--- src/rtl/lmeu_pkg.sv ---
// rtl/lmeu_pkg.sv - shared types, opcodes and control decode for the main control FSM
// Purpose: state_t enum, opcode and alu_op constants, and the per-state control word.
// Ports: none (package).
package lmeu_pkg;

   typedef enum logic [3:0] {
      FETCH,
      DECODE,
      EXEC_R,
      EXEC_SPC,
      WB_R,
      WB_SPC,
      EXEC_ADDR,
      MEM_RD,
      MEM_WR,
      WB_MEM,
      BRANCH,
      TRAP
   } state_t;

   localparam logic [5:0] OP_RTYPE = 6'b000000;
   localparam logic [5:0] OP_LW    = 6'b100011;
   localparam logic [5:0] OP_SW    = 6'b101011;
   localparam logic [5:0] OP_BEQ   = 6'b000100;
   localparam logic [5:0] OP_SPC   = 6'b111111;

   localparam logic [1:0] ALUOP_ADD   = 2'b00;
   localparam logic [1:0] ALUOP_CMP   = 2'b01;
   localparam logic [1:0] ALUOP_FUNCT = 2'b10;
   localparam logic [1:0] ALUOP_SPC   = 2'b11;

   // Level outputs that depend only on the state. ir_write/pc_write are not
   // here: they fire on the accepted fetch cycle, not for the whole FETCH stay.
   typedef struct packed {
      logic [1:0] alu_op;
      logic       alu_src;
      logic       reg_dst;
      logic       mem_to_reg;
      logic       pc_branch;
      logic       imem_req;
      logic       dmem_rd;
      logic       dmem_wr;
      logic       reg_write;
      logic       trap;
   } ctrl_t;

   function automatic ctrl_t decode_ctrl(input state_t s);
      ctrl_t c;
      c = '0;
      case (s)
         FETCH:     c.imem_req = 1'b1;
         EXEC_R:    c.alu_op = ALUOP_FUNCT;
         WB_R:      begin c.alu_op = ALUOP_FUNCT; c.reg_write = 1'b1; c.reg_dst = 1'b1; end
         EXEC_SPC:  c.alu_op = ALUOP_SPC;
         WB_SPC:    begin c.alu_op = ALUOP_SPC; c.reg_write = 1'b1; c.reg_dst = 1'b1; end
         EXEC_ADDR: begin c.alu_op = ALUOP_ADD; c.alu_src = 1'b1; end
         MEM_RD:    begin c.alu_op = ALUOP_ADD; c.alu_src = 1'b1; c.dmem_rd = 1'b1; end
         MEM_WR:    begin c.alu_op = ALUOP_ADD; c.alu_src = 1'b1; c.dmem_wr = 1'b1; end
         WB_MEM:    begin c.reg_write = 1'b1; c.mem_to_reg = 1'b1; end
         BRANCH:    begin c.alu_op = ALUOP_CMP; c.pc_branch = 1'b1; end
         TRAP:      c.trap = 1'b1;
         default:   c = '0;
      endcase
      return c;
   endfunction

endpackage

--- src/rtl/main_control_fsm_if.sv ---
// rtl/main_control_fsm_if.sv - handshake and datapath-control bundle of the main control FSM
// Purpose: groups opcode/ready inputs and all control outputs.
// Ports: master = control FSM (drives controls), slave = datapath/memory side.
interface main_control_fsm_if;
   logic [5:0] opcode;
   logic       imem_ready;
   logic       dmem_ready;
   logic [1:0] alu_op;
   logic       alu_src;
   logic       reg_dst;
   logic       mem_to_reg;
   logic       pc_write;
   logic       pc_branch;
   logic       ir_write;
   logic       imem_req;
   logic       dmem_rd;
   logic       dmem_wr;
   logic       reg_write;
   logic       trap;

   modport master (
      input  opcode, imem_ready, dmem_ready,
      output alu_op, alu_src, reg_dst, mem_to_reg, pc_write, pc_branch,
             ir_write, imem_req, dmem_rd, dmem_wr, reg_write, trap
   );

   modport slave (
      output opcode, imem_ready, dmem_ready,
      input  alu_op, alu_src, reg_dst, mem_to_reg, pc_write, pc_branch,
             ir_write, imem_req, dmem_rd, dmem_wr, reg_write, trap
   );
endinterface

--- src/rtl/mem_wait_timer.sv ---
// rtl/mem_wait_timer.sv - wait-cycle counter for memory handshakes
// Purpose: counts cycles spent waiting on a ready; expired marks the last allowed cycle.
// Ports: clk, rst_n (async active-low), clear (restart at 0), enable (count one wait
//        cycle), expired (count == MEM_TIMEOUT-1).
module mem_wait_timer #(
   parameter int MEM_TIMEOUT = 16
) (
   input  logic clk,
   input  logic rst_n,
   input  logic clear,
   input  logic enable,
   output logic expired
);
   localparam int W = (MEM_TIMEOUT > 2) ? $clog2(MEM_TIMEOUT) : 1;
   localparam logic [W-1:0] LAST = W'(MEM_TIMEOUT - 1);

   logic [W-1:0] count;

   always_ff @(posedge clk or negedge rst_n) begin
      if (!rst_n) begin
         count <= '0;
      end else if (clear) begin
         count <= '0;
      end else if (enable && !expired) begin
         count <= count + W'(1);
      end
   end

   assign expired = (count == LAST);
endmodule

--- src/rtl/main_control_fsm.sv ---
// rtl/main_control_fsm.sv - multicycle main control unit (fetch/decode/execute/memory/writeback)
// Purpose: sequences each instruction and drives ALU op, datapath enables and memory strobes.
// Ports: clk, rst_n (async active-low), bus (main_control_fsm_if.master): opcode,
//        imem_ready, dmem_ready in; alu_op, alu_src, reg_dst, mem_to_reg, pc_write,
//        pc_branch, ir_write, imem_req, dmem_rd, dmem_wr, reg_write, trap out.
module main_control_fsm
   import lmeu_pkg::*;
#(
   parameter int MEM_TIMEOUT = 16
) (
   input  logic                clk,
   input  logic                rst_n,
   main_control_fsm_if.master  bus
);
   state_t state;
   state_t next_state;
   ctrl_t  ctrl;
   logic   waiting;
   logic   ready;
   logic   expired;
   logic   fetch_done;

   // A fetch only counts as waiting once imem_req is actually out; the
   // registered request is low in the first cycle after reset.
   always_comb begin
      waiting = 1'b0;
      ready   = 1'b0;
      case (state)
         FETCH:          begin waiting = ctrl.imem_req; ready = bus.imem_ready; end
         MEM_RD, MEM_WR: begin waiting = 1'b1;          ready = bus.dmem_ready; end
         default:        ;
      endcase
   end

   always_comb begin
      next_state = state;
      case (state)
         FETCH: begin
            if (waiting && ready)        next_state = DECODE;
            else if (waiting && expired) next_state = TRAP;
         end
         DECODE: begin
            case (bus.opcode)
               OP_RTYPE:     next_state = EXEC_R;
               OP_LW, OP_SW: next_state = EXEC_ADDR;
               OP_BEQ:       next_state = BRANCH;
               OP_SPC:       next_state = EXEC_SPC;
               default:      next_state = TRAP;
            endcase
         end
         EXEC_R:   next_state = WB_R;
         WB_R:     next_state = FETCH;
         EXEC_SPC: next_state = WB_SPC;
         WB_SPC:   next_state = FETCH;
         EXEC_ADDR: begin
            if (bus.opcode == OP_LW)      next_state = MEM_RD;
            else if (bus.opcode == OP_SW) next_state = MEM_WR;
            else                          next_state = TRAP;
         end
         MEM_RD: begin
            if (ready)        next_state = WB_MEM;
            else if (expired) next_state = TRAP;
         end
         MEM_WR: begin
            if (ready)        next_state = FETCH;
            else if (expired) next_state = TRAP;
         end
         WB_MEM:  next_state = FETCH;
         BRANCH:  next_state = FETCH;
         TRAP:    next_state = TRAP;
         default: next_state = TRAP;
      endcase
   end

   // Any state change restarts the count, so each wait state is entered at 0.
   mem_wait_timer #(.MEM_TIMEOUT(MEM_TIMEOUT)) u_timer (
      .clk     (clk),
      .rst_n   (rst_n),
      .clear   (next_state != state),
      .enable  (waiting && !ready),
      .expired (expired)
   );

   // Outputs are registered from the next state so they line up with the
   // state register while remaining glitch-free.
   always_ff @(posedge clk or negedge rst_n) begin
      if (!rst_n) begin
         state <= FETCH;
         ctrl  <= '0;
      end else begin
         state <= next_state;
         ctrl  <= decode_ctrl(next_state);
      end
   end

   // IR/PC load on the single cycle the fetch is accepted.
   assign fetch_done = (state == FETCH) && ctrl.imem_req && bus.imem_ready;

   assign bus.ir_write   = fetch_done;
   assign bus.pc_write   = fetch_done;
   assign bus.alu_op     = ctrl.alu_op;
   assign bus.alu_src    = ctrl.alu_src;
   assign bus.reg_dst    = ctrl.reg_dst;
   assign bus.mem_to_reg = ctrl.mem_to_reg;
   assign bus.pc_branch  = ctrl.pc_branch;
   assign bus.imem_req   = ctrl.imem_req;
   assign bus.dmem_rd    = ctrl.dmem_rd;
   assign bus.dmem_wr    = ctrl.dmem_wr;
   assign bus.reg_write  = ctrl.reg_write;
   assign bus.trap       = ctrl.trap;
endmodule

--- src/flat_wrapper.sv ---
// flat-port wrapper written by rule: the top's interface ports become plain ports
module main_control_fsm_flat import lmeu_pkg::*;
#(
   parameter int MEM_TIMEOUT = 16
)
  (clk, rst_n, bus_opcode, bus_imem_ready, bus_dmem_ready, bus_alu_op, bus_alu_src, bus_reg_dst, bus_mem_to_reg, bus_pc_write, bus_pc_branch, bus_ir_write, bus_imem_req, bus_dmem_rd, bus_dmem_wr, bus_reg_write, bus_trap);
  main_control_fsm_if bus_i ();
  input  logic clk;
  input  logic rst_n;
  input wire logic [$bits(bus_i.opcode)-1:0] bus_opcode;
  input wire logic [$bits(bus_i.imem_ready)-1:0] bus_imem_ready;
  input wire logic [$bits(bus_i.dmem_ready)-1:0] bus_dmem_ready;
  output wire logic [$bits(bus_i.alu_op)-1:0] bus_alu_op;
  output wire logic [$bits(bus_i.alu_src)-1:0] bus_alu_src;
  output wire logic [$bits(bus_i.reg_dst)-1:0] bus_reg_dst;
  output wire logic [$bits(bus_i.mem_to_reg)-1:0] bus_mem_to_reg;
  output wire logic [$bits(bus_i.pc_write)-1:0] bus_pc_write;
  output wire logic [$bits(bus_i.pc_branch)-1:0] bus_pc_branch;
  output wire logic [$bits(bus_i.ir_write)-1:0] bus_ir_write;
  output wire logic [$bits(bus_i.imem_req)-1:0] bus_imem_req;
  output wire logic [$bits(bus_i.dmem_rd)-1:0] bus_dmem_rd;
  output wire logic [$bits(bus_i.dmem_wr)-1:0] bus_dmem_wr;
  output wire logic [$bits(bus_i.reg_write)-1:0] bus_reg_write;
  output wire logic [$bits(bus_i.trap)-1:0] bus_trap;
  assign bus_i.opcode = bus_opcode;
  assign bus_i.imem_ready = bus_imem_ready;
  assign bus_i.dmem_ready = bus_dmem_ready;
  assign bus_alu_op = bus_i.alu_op;
  assign bus_alu_src = bus_i.alu_src;
  assign bus_reg_dst = bus_i.reg_dst;
  assign bus_mem_to_reg = bus_i.mem_to_reg;
  assign bus_pc_write = bus_i.pc_write;
  assign bus_pc_branch = bus_i.pc_branch;
  assign bus_ir_write = bus_i.ir_write;
  assign bus_imem_req = bus_i.imem_req;
  assign bus_dmem_rd = bus_i.dmem_rd;
  assign bus_dmem_wr = bus_i.dmem_wr;
  assign bus_reg_write = bus_i.reg_write;
  assign bus_trap = bus_i.trap;
  main_control_fsm #(.MEM_TIMEOUT(MEM_TIMEOUT)) u_core (.clk(clk), .rst_n(rst_n), .bus(bus_i));
endmodule
--- config.mk ---
export PLATFORM = asap7
export DESIGN_NAME = main_control_fsm_flat
export DESIGN_NICKNAME = d
export VERILOG_FILES = /design/src/rtl/lmeu_pkg.sv /design/src/rtl/main_control_fsm_if.sv /design/src/rtl/mem_wait_timer.sv /design/src/rtl/main_control_fsm.sv /design/src/flat_wrapper.sv
export SDC_FILE = /design/constraint.sdc
export NUM_CORES = 1
export LEC_CHECK = 0
export BUFFER_PORTS_ARGS = -buffer_cell BUFx2_ASAP7_75t_R
export CORE_MARGIN = 2
export CORE_UTILIZATION = 39
export CORNER = TC
export DETAILED_ROUTE_END_ITERATION = 16
export REMOVE_ABC_BUFFERS = 1
export SLEW_MARGIN = 20
export SYNTH_ARGS = -nofsm -noshare
export SYNTH_HDL_FRONTEND = slang
export SYNTH_SLANG_ARGS = --single-unit
export TNS_END_PERCENT = 100
--- constraint.sdc ---
# times in ps, capacitances in fF
create_clock -name clk -period 370 [get_ports clk]
set_clock_uncertainty 15 [all_clocks]
set_input_delay 0 -clock clk [delete_from_list [all_inputs] [get_ports clk]]
set_output_delay 0 -clock clk [all_outputs]
set_load 10 [all_outputs]
# Yosys cells after proc, flatten, opt, wreduce, memory -nomap -nowiden
# Cells that the tools add are included.
# word_totals
ff_bits,19
output_inout_bits,13
wordCells,82
# op_classes
n_addsub,1
eq_ne,26
n_mux,23
n_reduce_logical,20
# ops
cell,n
"4-bit by 3-bit equality test with 1-bit output, second input constant",8
"4-bit equality test, second input constant",8
4-bit 2-to-1 mux,8
4-bit case mux with 8 select lines,1
"6-bit equality test, second input constant",3
"4-bit by 2-bit equality test with 1-bit output, second input constant",4
4-bit case mux with 4 select lines,1
2-bit OR reduction,5
1-bit 2-to-1 mux,9
4-bit logical NOT,2
"6-bit by 3-bit equality test with 1-bit output, second input constant",1
1-bit logical AND,6
6-bit logical NOT,1
2-bit case mux with 3 select lines,1
3-bit OR reduction,2
"4-bit by 1-bit adder with 4-bit output, second input constant",1
"4-bit by 1-bit equality test with 1-bit output, second input constant",1
4-bit != test,1
1-bit case mux with 2 select lines,2
4-bit OR reduction,1
1-bit logical NOT,2
2-bit 2-to-1 mux,1
2-bit nonzero test,1

# Logic depth before layout (Yosys ltp)
# Gate-level depths: netlist (run 1).
# depth
depth_word,10
mapped_depth,10

# Cells and area by module
# From an unflattened synthesis (run 1), not the netlist that was laid out.
# unflattened
hier_cells,135
area_unflattened_um2,17.642
# by_module_without_submodules
module,instances,cells_each,area_each_um2,seq_area_each_um2
main_control_fsm,1,112,14.405,5.686
mem_wait_timer,1,23,3.237,1.516

# Worst setup path after synthesis (run 1)
# Ideal clock, no wire load.
# synth_path
path_kind,register to register
startpoint,register u_core.state[1]
endpoint,register u_core.ctrl (netlist bit u_core.bus.alu_op[0])
setup_time_ps,24.6
arrival_ps,317.2
setup_slack_ps,13.2
path_stages_with_launch,8
path_buffers,1
synth_period_minus_slack_ps,356.8
cell_sequence,DFFASRHQNx1 BUFx12f OR4x1 OA21x2 OR5x1 AND2x2 OA33x2 OAI21x1
# synth_via
elab_chain_len,10
word_cells_on_any_way,31
cone_classes,15 x eq/ne; 9 x mux; 7 x reduce/logical
# synth_lines
item,line,source
"start, declared",main_control_fsm.sv:15,state_t state;
"start signal, assigned",main_control_fsm.sv:91,state <= next_state;
4-bit by 3-bit equality test with 1-bit output / 4-bit equality test (equally long branches),"main_control_fsm.sv:28, main_control_fsm.sv:37",
2-bit OR reduction,main_control_fsm.sv:28,case (state)
1-bit case mux with 2 select lines,main_control_fsm.sv:28,
1-bit logical AND,main_control_fsm.sv:40,else if (waiting && expired) next_state = TRAP;
4-bit 2-to-1 mux,main_control_fsm.sv:40,
4-bit 2-to-1 mux,main_control_fsm.sv:39,if (waiting && ready) next_state = DECODE;
4-bit case mux with 8 select lines (*),main_control_fsm.sv:37,case (state)
4-bit by 2-bit equality test with 1-bit output / 4-bit by 3-bit equality test with 1-bit output (equally long branches),lmeu_pkg.sv:50,case (s)
2-bit OR reduction (no line),-,
2-bit case mux with 3 select lines (*),lmeu_pkg.sv:50,
"end signal, assigned",main_control_fsm.sv:92,ctrl <= decode_ctrl(next_state);
"end, declared",main_control_fsm.sv:17,ctrl_t ctrl;
# Mark *: on every way between the ends. The rest lies on a longest branch, timed or not.
# A chain may end at the register's enable or synchronous reset.

# Final worst setup path (run 1)
# layout_path
startpoint,register u_core.state[3]
endpoint,register u_core.ctrl (netlist bit u_core.bus.alu_op[0])
# Same word-level chain as after synthesis.

==> impl_metrics.ini, run 1 <==
[drt]
vias_per_cell = 5.82
drt-total-wl_um = 383
wl_m2_um = 141
drcViolationCount = 0
num_vias = 1374
drtIter0Drc = 18
firstDrtPassIters = 2
wl_m3_um = 207
wire_per_inst_um = 1.62
wl_m4_um = 28
antenna_left = 0

[place]
pre_cts_ws_ps = 8.82
port_buffers = 22
gp_congestion = 0.511
hpwlAfterDp_um = 309
placed_cell_area_sq_um = 22.2

[floorplan]
coreArea_sq_um = 44.1
die_h_um = 10.9
fp-row-count = 24
start_util_pct = 42.2
die_x_um = 10.9
dieArea_sq_um = 119
pin_count = 23

[clocking]
cts_tree = built
clockRootBuffer = BUFx2
htree_levels = 1
path_clk_slew_ps = 33
cts_sinks = 19
cts_buffer_depth = 2
clkLatencyLatePin_ps = 46
ctsResizeCount = 0
post-cts-setup-buffer-count = 0
cts_buffers = 3
hold_buffers = 8

[setup_path]
critPathLaunchType = flop
cp.required_ps = 386
arrival_ps = 377
crit_start = u_core.state[3]$_DFF_PN0_
r2r_start = u_core.state[3]$_DFF_PN0_
critPathKind = reg -> reg
crit_fanout = 7
end_kind = flop
ff2ff_path_depth = 7

[grt]
grt_pass1_vias = 1312
grt_usage_pct = 4.01
grt_max_degree = 20
grt_pass1_wl_um = 632
grt_remaining_overflow = 0

[sta]
finalHoldViolCount = 0
fin_ws_ps = 9.16
hold_slack_ps = 7.54
fmax_ghz = 2.77
min_period_over_period_pct = 97.5
finalMaxSlewViolations = 0
setup_viol = 0
worst_pin_slew_ps = 85.3
relSlewSlack_pct = 73.3
rsz0062_at_grt = no
period_needed_ps = 361

[synth]
netlist_area_sq_um = 18.6
synth_cell_types = 36
ys_seq_elements = 19
synthCells = 135
yosysWarnings = 1
avgSynthCellArea_sq_um = 0.138
yosysSeqAreaShare_pct = 38.7

[cells_and_area]
fin_area_sq_um = 23.1
layout.nets = 199
num_antenna_cells = 0
drive_gt1_share_pct = 39.9
area_delta_synth_final_pct = 24.2
final_common_cell = BUFx2
layout_common_cells = BUFx2 (34), DFFASRHQNx1 (19), TIEHIx1 (19)

[outcome]
status = finished, final reports clean

[flow_run]
cap_violations = 0

[power_and_ir_drop]
power_density_nw_per_um2 = 3300
p_leak_nw = 21.1
p_total_mw = 0.0763
ir_drop_mv = 1.50

[worst_hold_path]
min_from = bus_dmem_ready
worstHoldPathCells = 4
min_path_type = in -> reg
[cell usage after synthesis, drive strengths merged]
cell,instances,area (sq um)
AND2,8,0.700
AND3,15,1.34
AND4,6,0.612
AND5,2,0.408
AO21,6,0.554
AO221,2,0.292
AOI21,2,0.233
AOI211,3,0.525
BUF,8,1.01
DFFASRHQN,19,7.20
INV,23,1.17
NAND2,2,0.175
NAND3,4,0.773
NOR2,3,0.262
OA21,5,0.510
OA211,1,0.117
OA22,1,0.146
OA33,1,0.146
OAI21,4,0.467
OR2,2,0.175
OR3,9,0.787
OR4,4,0.408
OR5,2,0.233
TIEHI,1,0.0437
XNOR2,1,0.160
XOR2,1,0.160
[metrics by stage]
stage                     util [%]  setup TNS (ps)  cells
after detailed placement      50.4               0    224
final                         52.4               0    236
after floorplan                  -            -102    145
after CTS                     52.4               0    236
after global routing          52.4               0    236
after global placement        50.4               0    224
[worst max-delay path, cell delays in order, from the launching register on]
cell         delay, ps
DFFASRHQNx1         86
INVx2               22
OR4x1               43
OA21x2              25
OR5x1               64
AND2x2              34
OA33x2              42
OAI21x1             14
[worst paths after layout]
| check | end | slack (ps) |
|---|---|---|
| setup / recovery | u_core.bus.alu_op[0]$_DFF_PN0_ | 9 |
| hold / removal | u_core.bus.mem_to_reg$_DFF_PN0_ | 8 |
| setup reg to reg | u_core.bus.alu_op[0]$_DFF_PN0_ | 9 |
| hold reg to reg | u_core.u_timer.count[3]$_DFFE_PN0P_ | 55 |
| max in group asynchronous | u_core.bus.mem_to_reg$_DFF_PN0_ | 305 |
| min in group asynchronous | u_core.u_timer.count[1]$_DFFE_PN0P_ | 8 |
[power by group]
group	switching [mW]	total, mW	internal, mW
logic	0.00509	0.00805	0.00294
registers	0	0.0393	0.0393
clock network	0.0179	0.0289	0.0110
total	0.0229	0.0763	0.0533
[cell type report]
class	count	area, sq um
Clock buffer	4	0.292
Fill cell	252	21.0
Inverter	23	1.17
Multi-Input combinational cell	84	9.19
Sequential cell	19	7.20
Tap cell	48	1.40
Tie cell	19	0.831
Timing Repair Buffer	39	3.03
[kinds of logic after synthesis]
group	synth area share, %
AO/OA/AOI/OAI	16.1
AND/OR/NAND/NOR	31.6
flip-flops	38.7
buffers and inverters	11.7
XOR/XNOR	1.72
other	0.235
[metal layers]
layer	up-vias	global-route usage (%)	part of all wire [%]
M6	0	0	0
M7	-	0	0
M1	555	-	-
M5	0	0.750	1.6
M3	63	8.79	54
M2	743	7.92	37
M4	13	1.79	7.3
No activity file was read; power rests on OpenSTA's default activity.
==> run 2, diff against run 1 <==
--- a/config.mk
+++ b/config.mk
@@ -9,10 +9,14 @@
 export CORE_MARGIN = 2
 export CORE_UTILIZATION = 39
 export CORNER = TC
+export CTS_CLUSTER_SIZE = 20
 export DETAILED_ROUTE_END_ITERATION = 16
+export PLACE_DENSITY_LB_ADDON = 0.05
 export REMOVE_ABC_BUFFERS = 1
 export SLEW_MARGIN = 20
 export SYNTH_ARGS = -nofsm -noshare
 export SYNTH_HDL_FRONTEND = slang
+export SYNTH_HIERARCHICAL = 1
+export SYNTH_MINIMUM_KEEP_SIZE = 0
 export SYNTH_SLANG_ARGS = --single-unit
 export TNS_END_PERCENT = 100
==> run 2 against run 1 <==
Against the previous run:
- the run now ends with negative setup slack unresolved
- hold slack worse by 4.2 ps
- final area is 3.1% higher
- count of clock-buffer cells in the layout stayed put
- first-iteration DRC count is 22% higher
- sequential power is 120% higher
- clock power is 2% higher
- critical path depth is 2 higher
- area after synthesis is 5.2% lower
- utilization is 2.9 points higher
- setup slack worse by 14 ps
- sequential share of layout area is 0.93 points lower
- maximum frequency is 3.6% lower
==> impl_metrics.ini, run 2 <==
[synth]
synth_cell_types = 34
synth_top_area_share_pct = 40.8
yosysSeqAreaShare_pct = 40.8
avgSynthCellArea_sq_um = 0.131
synthCells = 135
synthArstFlopShare_pct = 100
synth_area_leader_cell = DFFASRHQNx1
yosysWarnings = 34
synthTopCellsByCount = INVx1 (22), DFFASRHQNx1 (19), AND3x1 (11), NAND2x1 (11), AO21x1 (7)
synthFlopType = DFFASRHQNx1
ys_seq_elements = 19
yosysMostFrequentCell = INVx1
netlist_area_sq_um = 17.6
yosys-top-cells-area = DFFASRHQNx1 (41%), AND3x1 (5.5%), INVx1 (5.5%)

[setup_path]
cp_cell_sequence = AND3x1, AO32x1, AND3x1, AO32x1, OR2x2, XNOR2x1, OR4x1, BUFx3, AOI211x1
crit_fanout = 7
slowest_stage = DFFASRHQNx1
worst_path_largest_cell_delay_ps = 87
end_kind = flop
ff2ff_setup_slack_ps = -4
critPathLaunchType = flop
cp.required_ps = 382
critPathKind = reg -> reg
ff2ff_path_depth = 9
arrival_ps = 387

[worst_hold_path]
min_path_type = in -> reg
worstHoldPathCells = 5

[outcome]
status = finished with violations
violations = negative setup slack

[power_and_ir_drop]
ir_drop_mv = 3.32
power_density_nw_per_um2 = 17900
p_leak_nw = 18.0

[clocking]
cts_tree = built
cts_buffer_depth = 2
cts_sinks = 19
ctsResizeCount = 0
path_clk_slew_ps = 33
cts_buffers = 3
clockRootBuffer = BUFx2
clkLatencyLatePin_ps = 46
htree_levels = 1

[flow_run]
cap_violations = 0

[sta]
finalHoldViolCount = 0
hold_slack_ps = 3.34
fmax_ghz = 2.67
period_needed_ps = 374
relSlewSlack_pct = 73.6
rsz0062_at_grt = yes
finalMaxSlewViolations = 0
fin_ws_ps = -4.41
worst_pin_slew_ps = 84.4
min_period_over_period_pct = 101
setup_viol = 4

[floorplan]
die_x_um = 10.7
start_util_pct = 41.0
die_h_um = 10.7
coreArea_sq_um = 43.0
pin_count = 23
dieArea_sq_um = 115
fp-row-count = 24

[drt]
wire_per_inst_um = 1.44
wl_m3_um = 175
num_vias = 1402
drtIter0Drc = 22
wl_m2_um = 152
antenna_left = 0
highest_layer = M5
firstDrtPassIters = 2
wl_m4_um = 26
vias_per_cell = 5.59
drt-total-wl_um = 361
drcViolationCount = 0

[cells_and_area]
num_antenna_cells = 0
area_delta_synth_final_pct = 35.0
drive_gt1_share_pct = 40.4
layout_common_cells = BUFx2 (32), BUFx3 (23), INVx1 (22)
fin_area_sq_um = 23.8
layout.nets = 214
final_common_cell = BUFx2
utilization_pct = 55.4
final_cells = 251

[grt]
grt_pass1_wl_um = 588
grt_pass1_vias = 1359
grt_remaining_overflow = 0
grt_usage_pct = 3.96
grt_max_degree = 20

[place]
gp_congestion = 0.509
placed_cell_area_sq_um = 22.7
placedCellCount = 237
port_buffers = 22
hpwlAfterDp_um = 306
==> run 2: cell types whose count changed after synthesis, moves of 3 or more <==
cell,before,now
AO32x1,0,3
OR2x2,2,5
NAND2x1,2,11
AND4x2,0,4
OA21x2,5,1
AND2x2,8,3
INVx1,17,22
OR3x1,9,5
AO21x1,4,7
AND4x1,6,0
NOR2x1,3,6
==> run 2: layer usage <==
layer / global-route usage [%] / vias up
M7: 0 / -
M6: 0 / 0
M5: 1.18 / 0
M4: 1.29 / 9
M3: 8.24 / 55
M2: 8.44 / 772
M1: - / 566
==> run 2: final timing paths <==
path	endpoint	from
worst min register to register	u_core/u_timer/count[3]$_DFFE_PN0P_	u_core/u_timer/count[3]$_DFFE_PN0P_
min in group asynchronous	u_core/u_timer/count[3]$_DFFE_PN0P_	rst_n
worst min-delay path	u_core/u_timer/count[0]$_DFFE_PN0P_	bus_imem_ready
worst max-delay path	u_core/u_timer/count[2]$_DFFE_PN0P_	u_core/state[1]$_DFF_PN0_
worst max register to register	u_core/u_timer/count[2]$_DFFE_PN0P_	u_core/state[1]$_DFF_PN0_
max in group asynchronous	u_core/state[0]$_DFF_PN0_	rst_n
==> run 2: cell type report <==
cell class	count	area, sq um
fill	265	19.2
tap	48	1.40
clock buffer	4	0.292
sequential	19	7.20
timing repair buffer	53	4.34
tie	19	0.831
inverter	26	1.24
multi-input combinational	82	8.51
==> run 2: power breakdown <==
part,internal (mW),total (mW),switching [mW],leakage (nW)
Clock,0.0111,0.0295,0.0184,0.273
Sequential,0.0744,0.0857,0.0112,2.89
Combinational,0.140,0.311,0.171,14.8
==> run 2: repair_timing <==
action                     4_1_cts  5_1_grt
hold endpoints to repair        21        0
hold buffers                     6        0
setup endpoints to repair        1        4
setup buffers                    4        0
pin swaps                        8        3
==> run 2: per-stage QoR <==
| stage | power (mW) | setup slack [ps] | setup TNS, ps |
|---|---|---|---|
| 5_1_grt | 0.443 | -14.8 | -50.0 |
| 2_1_floorplan | 0.305 | -44.8 | -139 |
| 4_1_cts | 0.429 | -5.68 | -17.9 |
| 6_report | 0.427 | -4.41 | -12.1 |
| 3_5_place_dp | 0.385 | -7.74 | -7.74 |
| 3_3_place_gp | 0.384 | -6.32 | -6.32 |
==> run 2: cells by family (layout without fill, tap and decap cells) <==
kind of cell           count (synthesis)  after routing  synth area share, %
buffers and inverters                 32             83                 10.4
AO/OA/AOI/OAI                         26             26                 17.1
flip-flops                            19             19                 40.8
other                                  2             19                0.496
AND/OR/NAND/NOR                       53             53                 28.3
XOR/XNOR                               3              3                 2.81
==> run 2: worst max-delay path, delay by kind of cell, from the launching register on <==
kind	cells	cell delay, ps
AOI/OAI and AO/OA	3	85
xor gates and xnor gates	1	20
buffers and inverters	1	23
DFF	1	87
and+or+nand+nor	4	124
==> run 3, diff against run 2 <==
--- a/config.mk
+++ b/config.mk
@@ -11,7 +11,6 @@
 export CORNER = TC
 export CTS_CLUSTER_SIZE = 20
 export DETAILED_ROUTE_END_ITERATION = 16
-export PLACE_DENSITY_LB_ADDON = 0.05
 export REMOVE_ABC_BUFFERS = 1
 export SLEW_MARGIN = 20
 export SYNTH_ARGS = -nofsm -noshare
==> run 3 against run 2 <==
Against the previous run:
- the run still ends with negative setup slack unresolved
- setup slack worse by 6.7 ps
- power is 7.8% higher
- utilization is 1.6 points higher
- critical endpoint is now u_core/u_timer/count[0]$_DFFE_PN0P_
==> impl_metrics.ini, run 3 (synthesis gave the netlist of run 2 again) <==
[sta]
setup_viol = 4
min_period_over_period_pct = 103
finalMaxSlewViolations = 0
fin_ws_ps = -11.1
period_needed_ps = 381
rsz0062_at_grt = yes
worst_pin_slew_ps = 80.7
finalHoldViolCount = 0
fmax_ghz = 2.62
relSlewSlack_pct = 74.8

[place]
gp_congestion = 0.510
hpwlAfterDp_um = 309
placed_cell_area_sq_um = 22.6
port_buffers = 22

[floorplan]
coreArea_sq_um = 43.0
dieArea_sq_um = 115
die_h_um = 10.7
start_util_pct = 41.0
fp-row-count = 24
die_x_um = 10.7
pin_count = 23

[drt]
vias_per_cell = 5.47
drt-total-wl_um = 368
drcViolationCount = 0
drtIter0Drc = 18
num_vias = 1405
antenna_left = 0
wire_per_inst_um = 1.43
firstDrtPassIters = 3

[clocking]
cts_buffer_depth = 2
cts_buffers = 3
path_clk_slew_ps = 33
cts_tree = built
cts_sinks = 19
htree_levels = 1
clockRootBuffer = BUFx2
clkLatencyLatePin_ps = 46

[setup_path]
worst_path_largest_cell_delay_ps = 87
critPathKind = reg -> reg
crit_fanout = 6
cp.required_ps = 382
cp_cell_sequence = AND3x1, AO32x1, AND3x1, AO32x1, NOR3x1, XNOR2x2, OR4x1, BUFx3, AOI211x1
arrival_ps = 394
slowest_stage = DFFASRHQNx1
path_buf_inv = 1
ff2ff_setup_slack_ps = -11
critPathLaunchType = flop
end_kind = flop
path_delay_family = simple AND/OR/NAND/NOR gates

[power_and_ir_drop]
ir_drop_mv = 3.31
p_leak_nw = 19.1
power_density_nw_per_um2 = 18800

[grt]
grt_max_degree = 20
grt_usage_pct = 3.97
grt_pass1_vias = 1280
grt_remaining_overflow = 0
grt_pass1_wl_um = 602

[outcome]
violations = negative setup slack
status = finished with violations

[worst_hold_path]
min_path_type = in -> reg

[cells_and_area]
drive_gt1_share_pct = 42.6
utilization_pct = 56.9
layout_common_cells = BUFx2 (31), BUFx3 (30), INVx1 (21)
layout.nets = 220
area_delta_synth_final_pct = 38.9
num_antenna_cells = 0
final_common_cell = BUFx2
fin_area_sq_um = 24.5

[flow_run]
cap_violations = 0
==> run 3: changes by cell type in the layout (fill, tap and decap cells not counted), sizes merged <==
cell and delta:
BUF +6
==> run 3: repair_timing <==
item,4_1_cts,5_1_grt
pin swaps,5,7
hold buffers,6,0
hold endpoints to repair,21,0
endpoints found under the setup margin,4,5
setup buffers,7,4
gates resized for setup,0,3
==> run 3: final cells by class <==
cell class	count	area (sq um)
Fill cell	260	18.5
Tie cell	19	0.831
Sequential cell	19	7.20
Timing Repair Buffer	59	4.81
Inverter	26	1.27
Tap cell	48	1.40
Multi-Input combinational cell	82	8.57
Clock buffer	4	0.423
==> run 3: worst min-delay path: stages <==
cell and delay, ps:
BUFx2 16, NAND2x1 11, AND3x1 24, INVx2 14, AOI211x1 18
==> run 3: final timing paths <==
| check | from | to | depth (start not counted) |
|---|---|---|---|
| setup / recovery | u_core/state[0]$_DFF_PN0_ | u_core/u_timer/count[0]$_DFFE_PN0P_ | 9 |
| hold / removal | bus_imem_ready | u_core/u_timer/count[0]$_DFFE_PN0P_ | 5 |
| setup reg to reg | u_core/state[0]$_DFF_PN0_ | u_core/u_timer/count[0]$_DFFE_PN0P_ | 9 |
| hold reg to reg | u_core/u_timer/count[3]$_DFFE_PN0P_ | u_core/u_timer/count[3]$_DFFE_PN0P_ | 2 |
| max in group asynchronous | rst_n | u_core/u_timer/count[1]$_DFFE_PN0P_ | 5 |
| min in group asynchronous | rst_n | u_core/bus.trap$_DFF_PN0_ | 5 |
==> run 3: through the flow <==
step	setup TNS [ps]	setup WS (ps)	total power, mW	hold WS [ps]	std cells
finish	-37.4	-11.1	0.460	4.05	257
detailed placement	-18.4	-14.4	0.385	-0.835	237
global placement	-7.84	-7.84	0.383	-1.62	237
floorplan	-139	-44.8	0.305	-36.2	146
global route	-74.6	-20.6	0.478	6.72	257
CTS	-31.4	-9.56	0.447	2.91	254
==> run 3: routing by layer <==
layer,wire length (um),vias to the layer above,track usage (%)
M7,0,-,0
M5,11,0,1.25
M2,132,759,8.39
M4,33,9,1.25
M3,191,59,8.29
M1,-,578,-
M6,0,0,0
==> run 3: power by group <==
part	switching [mW]	total (mW)	internal, mW
clock	0.0187	0.0384	0.0197
combinational	0.176	0.334	0.158
sequential	0.0134	0.0879	0.0745
total	0.208	0.460	0.252
